[src/rtl/vga_frame_streamer.sv]
// Streams a SRC_W x SRC_H RGB444 frame from a 1-cycle-latency BRAM as a 2^SCALE_SHIFT upscaled
// packet stream with sop/eop tags and a per-frame colour filter, through a credit-managed prefetch FIFO.
module vga_frame_streamer #(
    parameter int unsigned SRC_W       = 320,
    parameter int unsigned SRC_H       = 240,
    parameter int unsigned SCALE_SHIFT = 1,
    parameter int unsigned DEPTH       = 4,
    parameter int unsigned ADDR_W      = 17
) (
    input  logic              clk,
    input  logic              reset,
    input  logic              enable,
    input  logic [1:0]        filter_mode,
    output logic [ADDR_W-1:0] rd_addr,
    output logic              rd_en,
    input  logic [11:0]       rd_data,
    output logic [11:0]       out_data,
    output logic              start_p,
    output logic              end_p,
    output logic              out_valid,
    input  logic              vga_ready,
    output logic              underflow
);

    localparam int unsigned OUT_W = SRC_W << SCALE_SHIFT;
    localparam int unsigned OUT_H = SRC_H << SCALE_SHIFT;
    localparam int unsigned X_W   = $clog2(OUT_W);
    localparam int unsigned Y_W   = $clog2(OUT_H);
    localparam int unsigned PTR_W = $clog2(DEPTH);
    localparam int unsigned CNT_W = PTR_W + 1;
    localparam int unsigned OCC_W = CNT_W + 2;

    localparam logic [X_W-1:0] X_LAST = X_W'(OUT_W - 1);
    localparam logic [Y_W-1:0] Y_LAST = Y_W'(OUT_H - 1);
    localparam logic [Y_W-1:0] Y_REP  = Y_W'((1 << SCALE_SHIFT) - 1);

    typedef enum logic {IDLE, STREAM} state_t;

    typedef struct packed {
        logic        sop;
        logic        eop;
        logic [11:0] pix;
    } entry_t;

    state_t              state_q, state_d;
    logic [X_W-1:0]      x_q, x_d;
    logic [Y_W-1:0]      y_q, y_d;
    logic [ADDR_W-1:0]   base_q, base_d;
    logic [1:0]          mode_q, mode_d;

    logic                sop1_q, eop1_q, sop2_q, eop2_q, vld_q;
    logic [1:0]          mode1_q, mode2_q;

    entry_t              fifo_q [DEPTH];
    logic [PTR_W-1:0]    wr_ptr_q, rd_ptr_q;
    logic [CNT_W-1:0]    cnt_q;

    logic                issue_c, first_c, last_c, credit_c, pop_c, empty_c;
    logic [ADDR_W-1:0]   addr_c;
    logic [OCC_W-1:0]    occ_c, lim_c;
    entry_t              head_c;

    function automatic logic [11:0] apply_filter(input logic [1:0] mode, input logic [11:0] pix);
        logic [7:0] luma;
        logic [11:0] res;
        luma = 8'(5 * pix[11:8]) + 8'(9 * pix[7:4]) + 8'(2 * pix[3:0]);
        case (mode)
            2'd1:    res = {luma[7:4], luma[7:4], luma[7:4]};
            2'd2:    res = ~pix;
            default: res = pix;
        endcase
        return res;
    endfunction

    assign empty_c  = (cnt_q == '0);
    assign pop_c    = vga_ready & ~empty_c;
    assign first_c  = (x_q == '0) && (y_q == '0);
    assign last_c   = (x_q == X_LAST) && (y_q == Y_LAST);
    assign addr_c   = base_q + ADDR_W'(x_q >> SCALE_SHIFT);

    // Everything already committed (stored + both read stages) must fit once this cycle's pop leaves.
    assign occ_c    = OCC_W'(cnt_q) + OCC_W'(rd_en) + OCC_W'(vld_q);
    assign lim_c    = OCC_W'(DEPTH) + OCC_W'(pop_c);
    assign credit_c = (occ_c < lim_c);

    always_ff @(posedge clk or negedge reset) begin
        if (!reset) begin
            state_q <= IDLE;
            x_q     <= '0;
            y_q     <= '0;
            base_q  <= '0;
            mode_q  <= '0;
        end else begin
            state_q <= state_d;
            x_q     <= x_d;
            y_q     <= y_d;
            base_q  <= base_d;
            mode_q  <= mode_d;
        end
    end

    always_comb begin
        state_d = state_q;
        x_d     = x_q;
        y_d     = y_q;
        base_d  = base_q;
        mode_d  = mode_q;
        issue_c = 1'b0;

        case (state_q)
            IDLE: begin
                if (enable && credit_c) begin
                    issue_c = 1'b1;
                    state_d = STREAM;
                end
            end
            STREAM: begin
                issue_c = credit_c;
            end
            default: state_d = IDLE;
        endcase

        if (issue_c) begin
            if (first_c) begin
                mode_d = filter_mode;
            end
            if (x_q == X_LAST) begin
                x_d = '0;
                if (y_q == Y_LAST) begin
                    y_d    = '0;
                    base_d = '0;
                    if (!enable) begin
                        state_d = IDLE;
                    end
                end else begin
                    y_d = y_q + 1'b1;
                    // Source line advances only after its last replicated output line.
                    if ((y_q & Y_REP) == Y_REP) begin
                        base_d = base_q + ADDR_W'(SRC_W);
                    end
                end
            end else begin
                x_d = x_q + 1'b1;
            end
        end
    end

    // Read issue stage and BRAM return stage, carrying tags and the frame's filter mode.
    always_ff @(posedge clk or negedge reset) begin
        if (!reset) begin
            rd_en   <= 1'b0;
            rd_addr <= '0;
            sop1_q  <= 1'b0;
            eop1_q  <= 1'b0;
            mode1_q <= '0;
            vld_q   <= 1'b0;
            sop2_q  <= 1'b0;
            eop2_q  <= 1'b0;
            mode2_q <= '0;
        end else begin
            rd_en <= issue_c;
            if (issue_c) begin
                rd_addr <= addr_c;
                sop1_q  <= first_c;
                eop1_q  <= last_c;
                mode1_q <= mode_d;
            end
            vld_q   <= rd_en;
            sop2_q  <= sop1_q;
            eop2_q  <= eop1_q;
            mode2_q <= mode1_q;
        end
    end

    always_ff @(posedge clk or negedge reset) begin
        if (!reset) begin
            for (int i = 0; i < int'(DEPTH); i++) begin
                fifo_q[i] <= '0;
            end
            wr_ptr_q  <= '0;
            rd_ptr_q  <= '0;
            cnt_q     <= '0;
            underflow <= 1'b0;
        end else begin
            if (vld_q) begin
                fifo_q[wr_ptr_q] <= '{sop: sop2_q, eop: eop2_q, pix: apply_filter(mode2_q, rd_data)};
                wr_ptr_q         <= wr_ptr_q + 1'b1;
            end
            if (pop_c) begin
                rd_ptr_q <= rd_ptr_q + 1'b1;
            end
            cnt_q <= cnt_q + CNT_W'(vld_q) - CNT_W'(pop_c);
            if (vga_ready && empty_c) begin
                underflow <= 1'b1;
            end
        end
    end

    assign head_c    = fifo_q[rd_ptr_q];
    assign out_valid = ~empty_c;
    assign out_data  = empty_c ? 12'h000 : head_c.pix;
    assign start_p   = ~empty_c & head_c.sop;
    assign end_p     = ~empty_c & head_c.eop;

endmodule

[config.mk]
export PLATFORM = ihp-sg13g2
export DESIGN_NAME = vga_frame_streamer
export DESIGN_NICKNAME = d
export VERILOG_FILES = /design/src/rtl/vga_frame_streamer.sv
export SDC_FILE = /design/constraint.sdc
export NUM_CORES = 1
export LEC_CHECK = 0
export BUFFER_PORTS_ARGS = -buffer_cell sg13g2_buf_2
export CAP_MARGIN = 5
export CORE_ASPECT_RATIO = 1.4
export CORE_MARGIN = 25
export CORE_UTILIZATION = 50
export CTS_BUF_LIST = sg13g2_buf_8 sg13g2_buf_16
export DETAILED_ROUTE_END_ITERATION = 8
export HOLD_SLACK_MARGIN = 0.06
export PLACE_DENSITY_LB_ADDON = 0.05
export SLEW_MARGIN = 20
export SYNTH_ARGS = -nofsm -noshare
export SYNTH_HDL_FRONTEND = slang
export SYNTH_SLANG_ARGS = --single-unit
[constraint.sdc]
create_clock -name clk -period 1.7 [get_ports clk]
set_input_delay 0.085 -clock clk [delete_from_list [all_inputs] [get_ports clk]]
set_output_delay 0.085 -clock clk [all_outputs]
set_load 0.02 [all_outputs]
[Yosys cells after proc, flatten, opt, wreduce, memory -nomap -nowiden]
Cells that the tools add are included.
Widths: inputs -> output; s select.
Storage, ports and cells
  flip-flop bits (word level): 130
  input bits: 18
  logic and storage cells: 94
  output and inout bits: 34
Operators by class
  reductions and logical operators: 11
  bitwise logic cells: 8
  multiply operators: 2
  multiplexer cells: 22
  equal/unequal tests: 4
  order comparisons: 4
  $add $sub $neg: 13
Operators by type and width (number)
  $bwmux 56: 1
  $mux 14: 3
  $mux 17: 2
  $bmux 14 s2: 1
  $demux 14 s2: 1
  $mux 12: 2
  $pmux 12 s2: 1
  $add 17x9->17: 1
  $add 17x9->17 const B: 1
  $not 12->12: 1
  $add 10x1->10 const B: 1
  $eq 10x10->1 const B: 1
  $logic_not 10->1: 1
  $mux 10: 1
  $add 9x1->9 const B: 1
  $eq 9x9->1 const B: 1
  $logic_not 9->1: 1
  $mux 9: 1
  $add 7x8->8: 1
  $add 8x5->8: 1
  $mul 4x4->8 const A: 1
  $mul 3x4->7 const A: 1
  $ge 3x3->1 const B: 2
  $mux 1: 6
  20 further kinds: 30

[Longest topological paths before layout]
Gate-level depths: netlist of the first run.
  depth in word-level cells: 12
  depth in mapped cells: 11
  gate-level depth less buffers: 8

[Worst setup path after synthesis of the first run]
No wires, ideal clock.
  path type: input to register
  start: in rd_data[9]
  end: reg fifo_q[51] (netlist name)
  cell stages on the path: 9
  arrival time: 1.339 ns
  buffers on the path: 2
  setup slack: 0.232 ns
  cell sequence: buf_16 o21ai_1 and2_2 xnor2_1 a21o_2 nand4_1 a221oi_1 buf_8 a22oi_1
On the way
  longest elaborated chain between the ends: 6
  elaborated cells between the ends (all ways): 7
RTL lines
  start: declaration: line 16  | input logic [11:0] rd_data,
  $mul 3x4->7: line 66  | luma = 8'(5 * pix[11:8]) + 8'(9 * pix[7:4]) + 8'(2 * pix[3:0]);
  $add 7x8->8: line 66
  $add 8x5->8: line 66
  $pmux 12 s2 (*): line 67  | case (mode)
  $mux 12 (*): line 185  | if (vld_q) begin
  $bwmux 56 (*): line 186  | fifo_q[wr_ptr_q] <= '{sop: sop2_q, eop: eop2_q, pix: apply_filter(mode2_q, rd_data)};
  end signal: indexed assignment: line 186
  end: declaration: line 54  | entry_t fifo_q [DEPTH];
Every way passes the cells marked *; elsewhere a longest branch is shown, timed or not. The select of a mux whose other input is x is not followed.
A chain may end at the register's enable or synchronous reset.

[Final worst setup path of the first run]
  start: reg rd_ptr_q[0]
  end: out out_data[4]
On the way
  longest elaborated chain between the ends: 5
RTL lines
  start: declaration: line 55  | logic [PTR_W-1:0] wr_ptr_q, rd_ptr_q;
  start signal: assignment: line 190  | rd_ptr_q <= rd_ptr_q + 1'b1;
  $not 2->3 (implied by the code): line 199  | assign head_c = fifo_q[rd_ptr_q];
  $bmux 14 s2: line 199
  $mux 14 (implied by the code) (2 in a row): line 199
  $mux 12: line 201  | assign out_data = empty_c ? 12'h000 : head_c.pix;
  end: declaration: line 17  | output logic [11:0] out_data,
Every way passes these cells. The select of a mux whose other input is x is not followed.

==> metrics.txt, run 1 <==
# TYPE chip_impl_metric gauge
chip_impl_metric{name="fin_util",unit="%"} 60.7
chip_impl_info{name="critical_path_class",value="reg2out"} 1
chip_impl_metric{name="antenna_found_initial",unit=""} 0
chip_impl_metric{name="grt_pass1_wl",unit="um"} 35700
chip_impl_metric{name="fp.dieH",unit="um"} 233
chip_impl_info{name="timing.critical_path.slowest_stage_cell",value="sg13g2_dfrbpq_1"} 1
chip_impl_metric{name="layout.nets",unit=""} 847
chip_impl_metric{name="p_seq_share",unit="%"} 44.8
chip_impl_metric{name="detail-route-antenna-nets",unit=""} 0
chip_impl_info{name="worstHoldPathType",value="in2reg"} 1
chip_impl_metric{name="post-dp-hpwl",unit="um"} 17000
chip_impl_metric{name="detail_route.vias_per_cell",unit=""} 6.38
chip_impl_metric{name="metal3_wirelength",unit="um"} 8280
chip_impl_metric{name="cts_post_setup_buffers_inserted",unit=""} 0
chip_impl_info{name="crit_chain",value="buf_4 > mux4_1 > and2_1 > buf_2"} 1
chip_impl_metric{name="timing.final.setup_violations",unit=""} 0
chip_impl_metric{name="grt_util_all_layers",unit="%"} 7.25
chip_impl_metric{name="final-seq-area",unit="um2"} 6070
chip_impl_metric{name="syn2layout_area_growth",unit="%"} 19.8
chip_impl_metric{name="synth.yosys.warnings",unit=""} 1
chip_impl_metric{name="grt-ovfl-total",unit=""} 0
chip_impl_metric{name="cts-buffers-inserted",unit=""} 49
chip_impl_metric{name="total_power",unit="uW"} 12500
chip_impl_metric{name="initial_core_util",unit="%"} 50.7
chip_impl_info{name="run_status",value="finished, violations left"} 1
chip_impl_metric{name="max_slew.worst_pin.slew",unit="ns"} 0.432
chip_impl_metric{name="cp_slowest_stage_delay",unit="ns"} 0.37
chip_impl_metric{name="filler_cells_inserted",unit=""} 1206
chip_impl_metric{name="cp_data_required_time",unit="ns"} 1.62
chip_impl_info{name="startpoint_type",value="register"} 1
chip_impl_metric{name="cell_area_after_synthesis",unit="um2"} 12000
chip_impl_metric{name="proportion_of_netlist_area_held_by_the_largest_area_contributor",unit="%"} 50.8
chip_impl_metric{name="power.density_cell_area",unit="nW/um2"} 876
chip_impl_metric{name="drt_first_iter_violations",unit=""} 235
chip_impl_metric{name="relSlewSlack",unit="%"} 82.8
chip_impl_metric{name="fp.dieArea",unit="um2"} 42100
chip_impl_metric{name="grt_start_max_net_pins",unit=""} 17
chip_impl_metric{name="io_pins",unit=""} 52
chip_impl_metric{name="place.port_buffers",unit=""} 51
chip_impl_metric{name="routed_wl",unit="um"} 22100
chip_impl_info{name="top_ff_cell_synth",value="sg13g2_dfrbpq_1"} 1
chip_impl_metric{name="vias_post_dr",unit=""} 5304
chip_impl_metric{name="postSynthCellCount",unit=""} 680
chip_impl_info{name="failed_checks",value="fanout limit"} 1
chip_impl_metric{name="r2r.worst_path.cells",unit=""} 9
chip_impl_metric{name="number_of_max_fanout_violations_in_the_final_report",unit=""} 1
chip_impl_metric{name="ir_worst_vdd",unit="mV"} 29.8
chip_impl_info{name="final_common_cell",value="sg13g2_dfrbpq_1"} 1
chip_impl_metric{name="power.switching_fraction",unit="%"} 24.1
chip_impl_metric{name="die_w",unit="um"} 181
chip_impl_metric{name="clock_path_buffers",unit=""} 3
chip_impl_metric{name="clock_power_share",unit="%"} 30.9
chip_impl_metric{name="multi_input_area",unit="um2"} 5280
chip_impl_metric{name="p_int",unit="uW"} 9530
chip_impl_metric{name="core",unit="um2"} 23600
chip_impl_metric{name="metal4_wire_length",unit="um"} 824
chip_impl_metric{name="synth.distinct_cells",unit=""} 33
chip_impl_metric{name="post-route-drc-count",unit=""} 0
chip_impl_metric{name="final.period_utilization",unit="%"} 90.1
chip_impl_metric{name="p_comb_share",unit="%"} 24.3
chip_impl_metric{name="timing.clock.skew",unit="ns"} 0.00464
chip_impl_metric{name="detailed_place.area",unit="um2"} 12700
chip_impl_metric{name="fp-row-count",unit=""} 48
chip_impl_metric{name="yosys_register_bits",unit=""} 124
chip_impl_info{name="cts_root_buffer",value="sg13g2_buf_8"} 1
chip_impl_metric{name="fmaxAchievable",unit="GHz"} 0.653
chip_impl_info{name="yosys-top-cells-area",value="sg13g2_dfrbpq_1 (51%), sg13g2_o21ai_1 (5.8%), sg13g2_mux2_1 (5.0%), sg13g2_mux4_1 (4.5%), sg13g2_xnor2_1 (4.0%)"} 1
chip_impl_metric{name="firstDrtPassIters",unit=""} 4
chip_impl_metric{name="post_route_cells_drive_above_1_share",unit="%"} 14.4
chip_impl_info{name="clock_tree_from_tritoncts",value="done"} 1
chip_impl_metric{name="n_tap_cell",unit=""} 0
chip_impl_metric{name="timing_hold_violations_final",unit=""} 0
chip_impl_metric{name="vias_in_the_first_global_route",unit=""} 5410
chip_impl_metric{name="total_leakage_power",unit="uW"} 0.682
chip_impl_metric{name="sequential_share_of_the_synthesized_area",unit="%"} 50.8
chip_impl_info{name="synth_top_cell_by_area",value="sg13g2_dfrbpq_1"} 1
chip_impl_metric{name="worstSkewPairLatency",unit="ns"} 0.36
chip_impl_metric{name="worstHoldPathCells",unit=""} 4
chip_impl_metric{name="fin_crit",unit="ns"} 1.53
chip_impl_metric{name="cp_data_arrival_time",unit="ns"} 1.45
chip_impl_metric{name="antenna_cells",unit=""} 0
chip_impl_metric{name="final_max_slew_viol_count",unit=""} 0
chip_impl_metric{name="clock_sinks",unit=""} 124
chip_impl_metric{name="synth_fp_nets",unit=""} 698
chip_impl_metric{name="critical_path.max_fanout",unit=""} 8
chip_impl_info{name="leading_cell_types_in_the_layout_fill_and_taps_excluded",value="sg13g2_dfrbpq_1 (124), sg13g2_buf_1 (81), sg13g2_o21ai_1 (77)"} 1
chip_impl_metric{name="power.switching",unit="uW"} 3020
chip_impl_metric{name="stdcell_area",unit="um2"} 14300
chip_impl_info{name="worstSetupEndpointType",value="output pin"} 1
chip_impl_metric{name="final-instance-count-excl-fill",unit=""} 831
chip_impl_metric{name="post-place-cells",unit=""} 773
chip_impl_metric{name="mean_syn_cell_area",unit="um2"} 17.6
chip_impl_metric{name="final_replace_weighted_congestion",unit=""} 0.488
chip_impl_metric{name="detail_route.wirelength.metal2",unit="um"} 13000
chip_impl_metric{name="avgRoutedWirePerCell",unit="um"} 26.6
chip_impl_metric{name="cts-htree-levels",unit=""} 5
chip_impl_metric{name="drv_cap",unit=""} 0
chip_impl_metric{name="worst_path_clk_slew",unit="ns"} 0.02
[synth_stat cells (2+ instances only)]
cell / count
sg13g2_a21o_1: 6
sg13g2_a21oi_1: 36
sg13g2_a221oi_1: 9
sg13g2_a22oi_1: 18
sg13g2_and2_1: 26
sg13g2_and3_1: 8
sg13g2_and4_1: 4
sg13g2_buf_1: 45
sg13g2_buf_2: 6
sg13g2_buf_8: 2
sg13g2_dfrbpq_1: 124
sg13g2_inv_1: 25
sg13g2_mux2_1: 33
sg13g2_mux4_1: 14
sg13g2_nand2_1: 59
sg13g2_nand2b_1: 12
sg13g2_nand3_1: 20
sg13g2_nand3b_1: 2
sg13g2_nand4_1: 4
sg13g2_nor2_1: 56
sg13g2_nor2b_1: 12
sg13g2_nor3_1: 14
sg13g2_nor4_1: 7
sg13g2_o21ai_1: 77
sg13g2_or2_1: 7
sg13g2_or3_1: 4
sg13g2_xnor2_1: 33
sg13g2_xor2_1: 12
[routing by layer]
metal   part of all wire, %  GRT usage (%)  vias up
Metal2                   59           20.4     2396
Metal4                  3.7          0.127        0
Metal1                    -              -     2773
Metal3                   37           9.76      135
Metal5                    0              0        -
[power groups by stage]
stage	clock network (uW)	logic (uW)	registers, uW
after floorplan	0	2140	5540
after global placement	0	3030	5630
after detailed placement	0	3070	5660
after CTS	3910	3100	5630
after global routing	4050	3370	5700
final	3880	3050	5620
[cell type report]
class	instances	share of cell area (%)
clock buffers	49	10.5
clock inverters	4	0.152
inverters	25	0.950
multi-input cells	477	36.9
flip-flops and latches	124	42.4
repair buffers	152	9.13
[worst paths after layout]
path / from / slack [ns] / to
setup / recovery: rd_ptr_q[0] / 0.17 / out_data[4]
hold / removal: rd_data[0] / 0.16 / fifo_q[42]
setup reg to reg: cnt_q[0] / 0.20 / y_q[8]
hold reg to reg: mode1_q[0] / 0.21 / mode2_q[0]
max in group asynchronous: reset / 0.84 / fifo_q[8]
min in group asynchronous: reset / 0.31 / fifo_q[41]
[per-stage QoR]
step	hold slack, ns	worst slack, ns	TNS (ns)
6_report	0.157	0.168	0
2_1_floorplan	0.182	0.232	0
4_1_cts	0.131	0.0329	0
3_5_place_dp	0.209	-0.00944	-0.00944
3_3_place_gp	0.207	0.0151	0
5_1_grt	0.176	-0.000824	-0.000824
[registers in the layout, summed over array words and instances, names as in the netlist, 2 cells and up]
name,count
rd_ptr_q,2
x_q,10
y_q,9
base_q,11
fifo_q,56
mode_q,2
mode1_q,2
mode2_q,2
rd_addr,17
cnt_q,3
wr_ptr_q,2
[timing repair]
item | in CTS | in global routing
gates resized for setup | 0 | 1
endpoints found under the hold margin | 10 | 0
hold buffers | 5 | 0
endpoints found under the setup margin | 0 | 17
[worst max-delay path: cells and delay by family, from the launching register on]
kind | cells | cell delay, ns
simple gates | 1 | 0.08
buf+inv | 2 | 0.36
mux | 1 | 0.26
flops | 1 | 0.37
[logic make-up (layout without fill, tap and decap cells)]
group	after synthesis	count (layout)	synth area share, %
muxes	47	47	9.47
and+or+nand+nor	238	238	17.1
buffers and inverters	79	230	5.10
DFF	124	124	50.8
AOI/OAI and AO/OA	147	147	12.1
xor gates and xnor gates	45	45	5.46
(Power assumes the default switching activity.)
==> run 2: changes to the inputs <==
Clock period 1.7 ns to 1.28 ns, I/O delays scaled along.
==> run 2 against run 1 <==
Against the previous run: final cell count is 15% higher; global-route usage is 0.083 points higher; clock skew is 0.0029 ns higher; sequential share of layout area is 4.0 points lower; worst setup slack worse by 0.26 ns; critical path type is now reg2reg; via count is 8.0% higher; first-iteration DRC count is 20% higher; clock-buffer cell count stayed put; the flow finishes with violations (fanout limit, setup timing); highest routed layer unchanged.
==> metrics.txt, run 2 (synthesized netlist as in run 1, its figures left out) <==
# TYPE chip_impl_metric gauge
chip_impl_info{name="run_status",value="finished, violations left"} 1
chip_impl_info{name="failed_checks",value="fanout limit, setup timing"} 1
chip_impl_info{name="critical_path_class",value="reg2reg"} 1
chip_impl_info{name="timing.critical_path.slowest_stage_cell",value="sg13g2_nor4_1"} 1
chip_impl_metric{name="critical_path.max_fanout",unit=""} 3
chip_impl_info{name="layout_top_registers",value="fifo_q (56), rd_addr (17), base_q (11)"} 1
chip_impl_metric{name="fp-row-count",unit=""} 48
chip_impl_metric{name="grt_util_all_layers",unit="%"} 7.33
chip_impl_metric{name="fmaxAchievable",unit="GHz"} 0.729
chip_impl_metric{name="antenna_cells",unit=""} 0
chip_impl_metric{name="detail-route-antenna-nets",unit=""} 0
chip_impl_metric{name="clock_path_buffers",unit=""} 3
chip_impl_metric{name="core",unit="um2"} 23600
chip_impl_metric{name="crit_buf_inv",unit=""} 1
chip_impl_metric{name="number_of_max_fanout_violations_in_the_final_report",unit=""} 1
chip_impl_metric{name="fin_crit",unit="ns"} 1.37
chip_impl_metric{name="largest_register_ff_count",unit=""} 56
chip_impl_metric{name="timing.final.setup_violations",unit=""} 17
chip_impl_metric{name="total_leakage_power",unit="uW"} 0.603
chip_impl_info{name="worstHoldPathType",value="in2reg"} 1
chip_impl_info{name="worstSetupEndpointType",value="register"} 1
chip_impl_info{name="cts_root_buffer",value="sg13g2_buf_8"} 1
chip_impl_metric{name="place.port_buffers",unit=""} 51
chip_impl_metric{name="fp.dieArea",unit="um2"} 42100
chip_impl_info{name="clock_tree_from_tritoncts",value="done"} 1
chip_impl_metric{name="cp_data_arrival_time",unit="ns"} 1.61
chip_impl_metric{name="post_route_cells_drive_above_1_share",unit="%"} 22.0
chip_impl_metric{name="drv_cap",unit=""} 0
chip_impl_metric{name="layout.nets",unit=""} 974
chip_impl_metric{name="n_tap_cell",unit=""} 0
chip_impl_info{name="final_common_cell",value="sg13g2_buf_1"} 1
chip_impl_metric{name="vias_in_the_first_global_route",unit=""} 5660
chip_impl_metric{name="final_replace_weighted_congestion",unit=""} 0.489
chip_impl_metric{name="drt_first_iter_violations",unit=""} 283
chip_impl_metric{name="cts-buffers-inserted",unit=""} 49
chip_impl_metric{name="cts-htree-levels",unit=""} 5
chip_impl_metric{name="final_max_slew_viol_count",unit=""} 0
chip_impl_info{name="rsz0062_at_grt",value="true"} 1
chip_impl_metric{name="die_w",unit="um"} 181
chip_impl_metric{name="cp_data_required_time",unit="ns"} 1.52
chip_impl_metric{name="total_power",unit="uW"} 17500
chip_impl_metric{name="worstSkewPairLatency",unit="ns"} 0.37
chip_impl_metric{name="timing.clock.skew",unit="ns"} 0.00750
chip_impl_metric{name="grt-ovfl-total",unit=""} 0
chip_impl_metric{name="avgRoutedWirePerCell",unit="um"} 24.4
chip_impl_metric{name="post-dp-hpwl",unit="um"} 17200
chip_impl_metric{name="timing_hold_violations_final",unit=""} 0
chip_impl_metric{name="post-route-worst-setup-slack",unit="ns"} -0.0910
chip_impl_info{name="leading_cell_types_in_the_layout_fill_and_taps_excluded",value="sg13g2_buf_1 (164), sg13g2_dfrbpq_1 (114), sg13g2_o21ai_1 (77), sg13g2_buf_2 (77), sg13g2_nand2_1 (54)"} 1
chip_impl_metric{name="timing.setup.tns",unit="ns"} -0.758
chip_impl_metric{name="worst_path_clk_slew",unit="ns"} 0.02
chip_impl_metric{name="post-route-drc-count",unit=""} 0
chip_impl_info{name="startpoint_type",value="register"} 1
chip_impl_metric{name="antenna_found_initial",unit=""} 0
chip_impl_metric{name="ir_worst_vdd",unit="mV"} 18.9
chip_impl_metric{name="clock_sinks",unit=""} 124
chip_impl_metric{name="initial_core_util",unit="%"} 50.7
chip_impl_info{name="crit_chain",value="buf_1 > nor4_1 > nand4_1 > nor4_1 > nand2_2 > mux2_1 > mux2_1"} 1
chip_impl_metric{name="power.density_cell_area",unit="nW/um2"} 1100
chip_impl_metric{name="fp.dieH",unit="um"} 233
chip_impl_metric{name="final.period_utilization",unit="%"} 107
chip_impl_info{name="critPathTopFamily",value="simple AND/OR/NAND/NOR gates"} 1
chip_impl_metric{name="grt_start_max_net_pins",unit=""} 17
chip_impl_metric{name="cp_slowest_stage_delay",unit="ns"} 0.23
chip_impl_metric{name="relSlewSlack",unit="%"} 90.2
chip_impl_metric{name="syn2layout_area_growth",unit="%"} 32.8
chip_impl_metric{name="firstDrtPassIters",unit=""} 4
chip_impl_metric{name="detail_route.vias_per_cell",unit=""} 5.98
chip_impl_metric{name="vias_post_dr",unit=""} 5730
chip_impl_metric{name="io_pins",unit=""} 52
chip_impl_info{name="largest_register",value="fifo_q"} 1
chip_impl_metric{name="routed_wl",unit="um"} 23400
chip_impl_metric{name="filler_cells_inserted",unit=""} 1160
chip_impl_metric{name="max_slew.worst_pin.slew",unit="ns"} 0.245
chip_impl_metric{name="grt_pass1_wl",unit="um"} 36400
## run 2: cell count changes in the layout (fill, tap and decap cells not counted), sizes merged
| cell | change |
|---|---|
| buf | +127 |
## run 2: layout make-up
| type | instances | area [um2] | area share, % |
|---|---|---|---|
| sequential | 124 | 6090 | 38.4 |
| inverter | 25 | 142 | 0.891 |
| multi-input combinational | 477 | 5450 | 34.3 |
| clock inverter | 4 | 21.8 | 0.137 |
| timing repair buffer | 279 | 2670 | 16.8 |
| clock buffer | 49 | 1500 | 9.47 |
## run 2: final timing paths
kind	from	end	slack (ns)	cells past startpoint
worst max-delay path	x_q[2]	mode1_q[1]	-0.09	7
worst min-delay path	vga_ready	cnt_q[0]	0.11	5
worst max register to register	x_q[2]	mode1_q[1]	-0.09	7
worst min register to register	sop1_q	sop2_q	0.20	0
max in group asynchronous	reset	fifo_q[42]	0.51	4
min in group asynchronous	reset	x_q[6]	0.34	2
## run 2: report_power, final
group / internal (uW) / switching [uW] / total (uW)
clock network: 3700 / 1460 / 5160
registers: 6930 / 450 / 7380
logic: 2610 / 2320 / 4930
total: 13200 / 4220 / 17500
## run 2: worst min-delay path: cells and delay by family
| family | cells | cell delay (ns) |
|---|---|---|
| compound gates | 1 | 0.08 |
| buf+inv | 2 | 0.18 |
| simple gates | 1 | 0.06 |
| xor+xnor | 1 | 0.05 |
## run 2: timing repair
action	CTS	global route
setup endpoints to repair	54	106
endpoints found under the hold margin	13	0
resized for setup	26	62
setup buffers	16	33
hold buffers	5	0
gates cloned	0	0
pin swaps	25	38
## run 2: per-stage QoR
step	instance area [um2]	util, %	cells	hold slack, ns	setup slack [ns]
6_report	15900	67.3	958	0.111	-0.0910
5_1_grt	15900	67.3	958	0.105	-0.215
4_1_cts	15300	64.9	928	0.0796	-0.0454
3_5_place_dp	13500	57.0	854	0.202	-0.406
3_3_place_gp	13500	57.0	854	0.200	-0.334
2_1_floorplan	12100	-	680	0.161	-0.112
## run 2: per-layer routing
metal | share of wire (%) | wire (um) | vias to the layer above | track usage, %
Metal5 | 0 | 0 | - | 0
Metal4 | 3.1 | 714 | 0 | 0.179
Metal3 | 37 | 8750 | 107 | 9.91
Metal2 | 60 | 13900 | 2593 | 20.5
Metal1 | - | - | 3030 | -
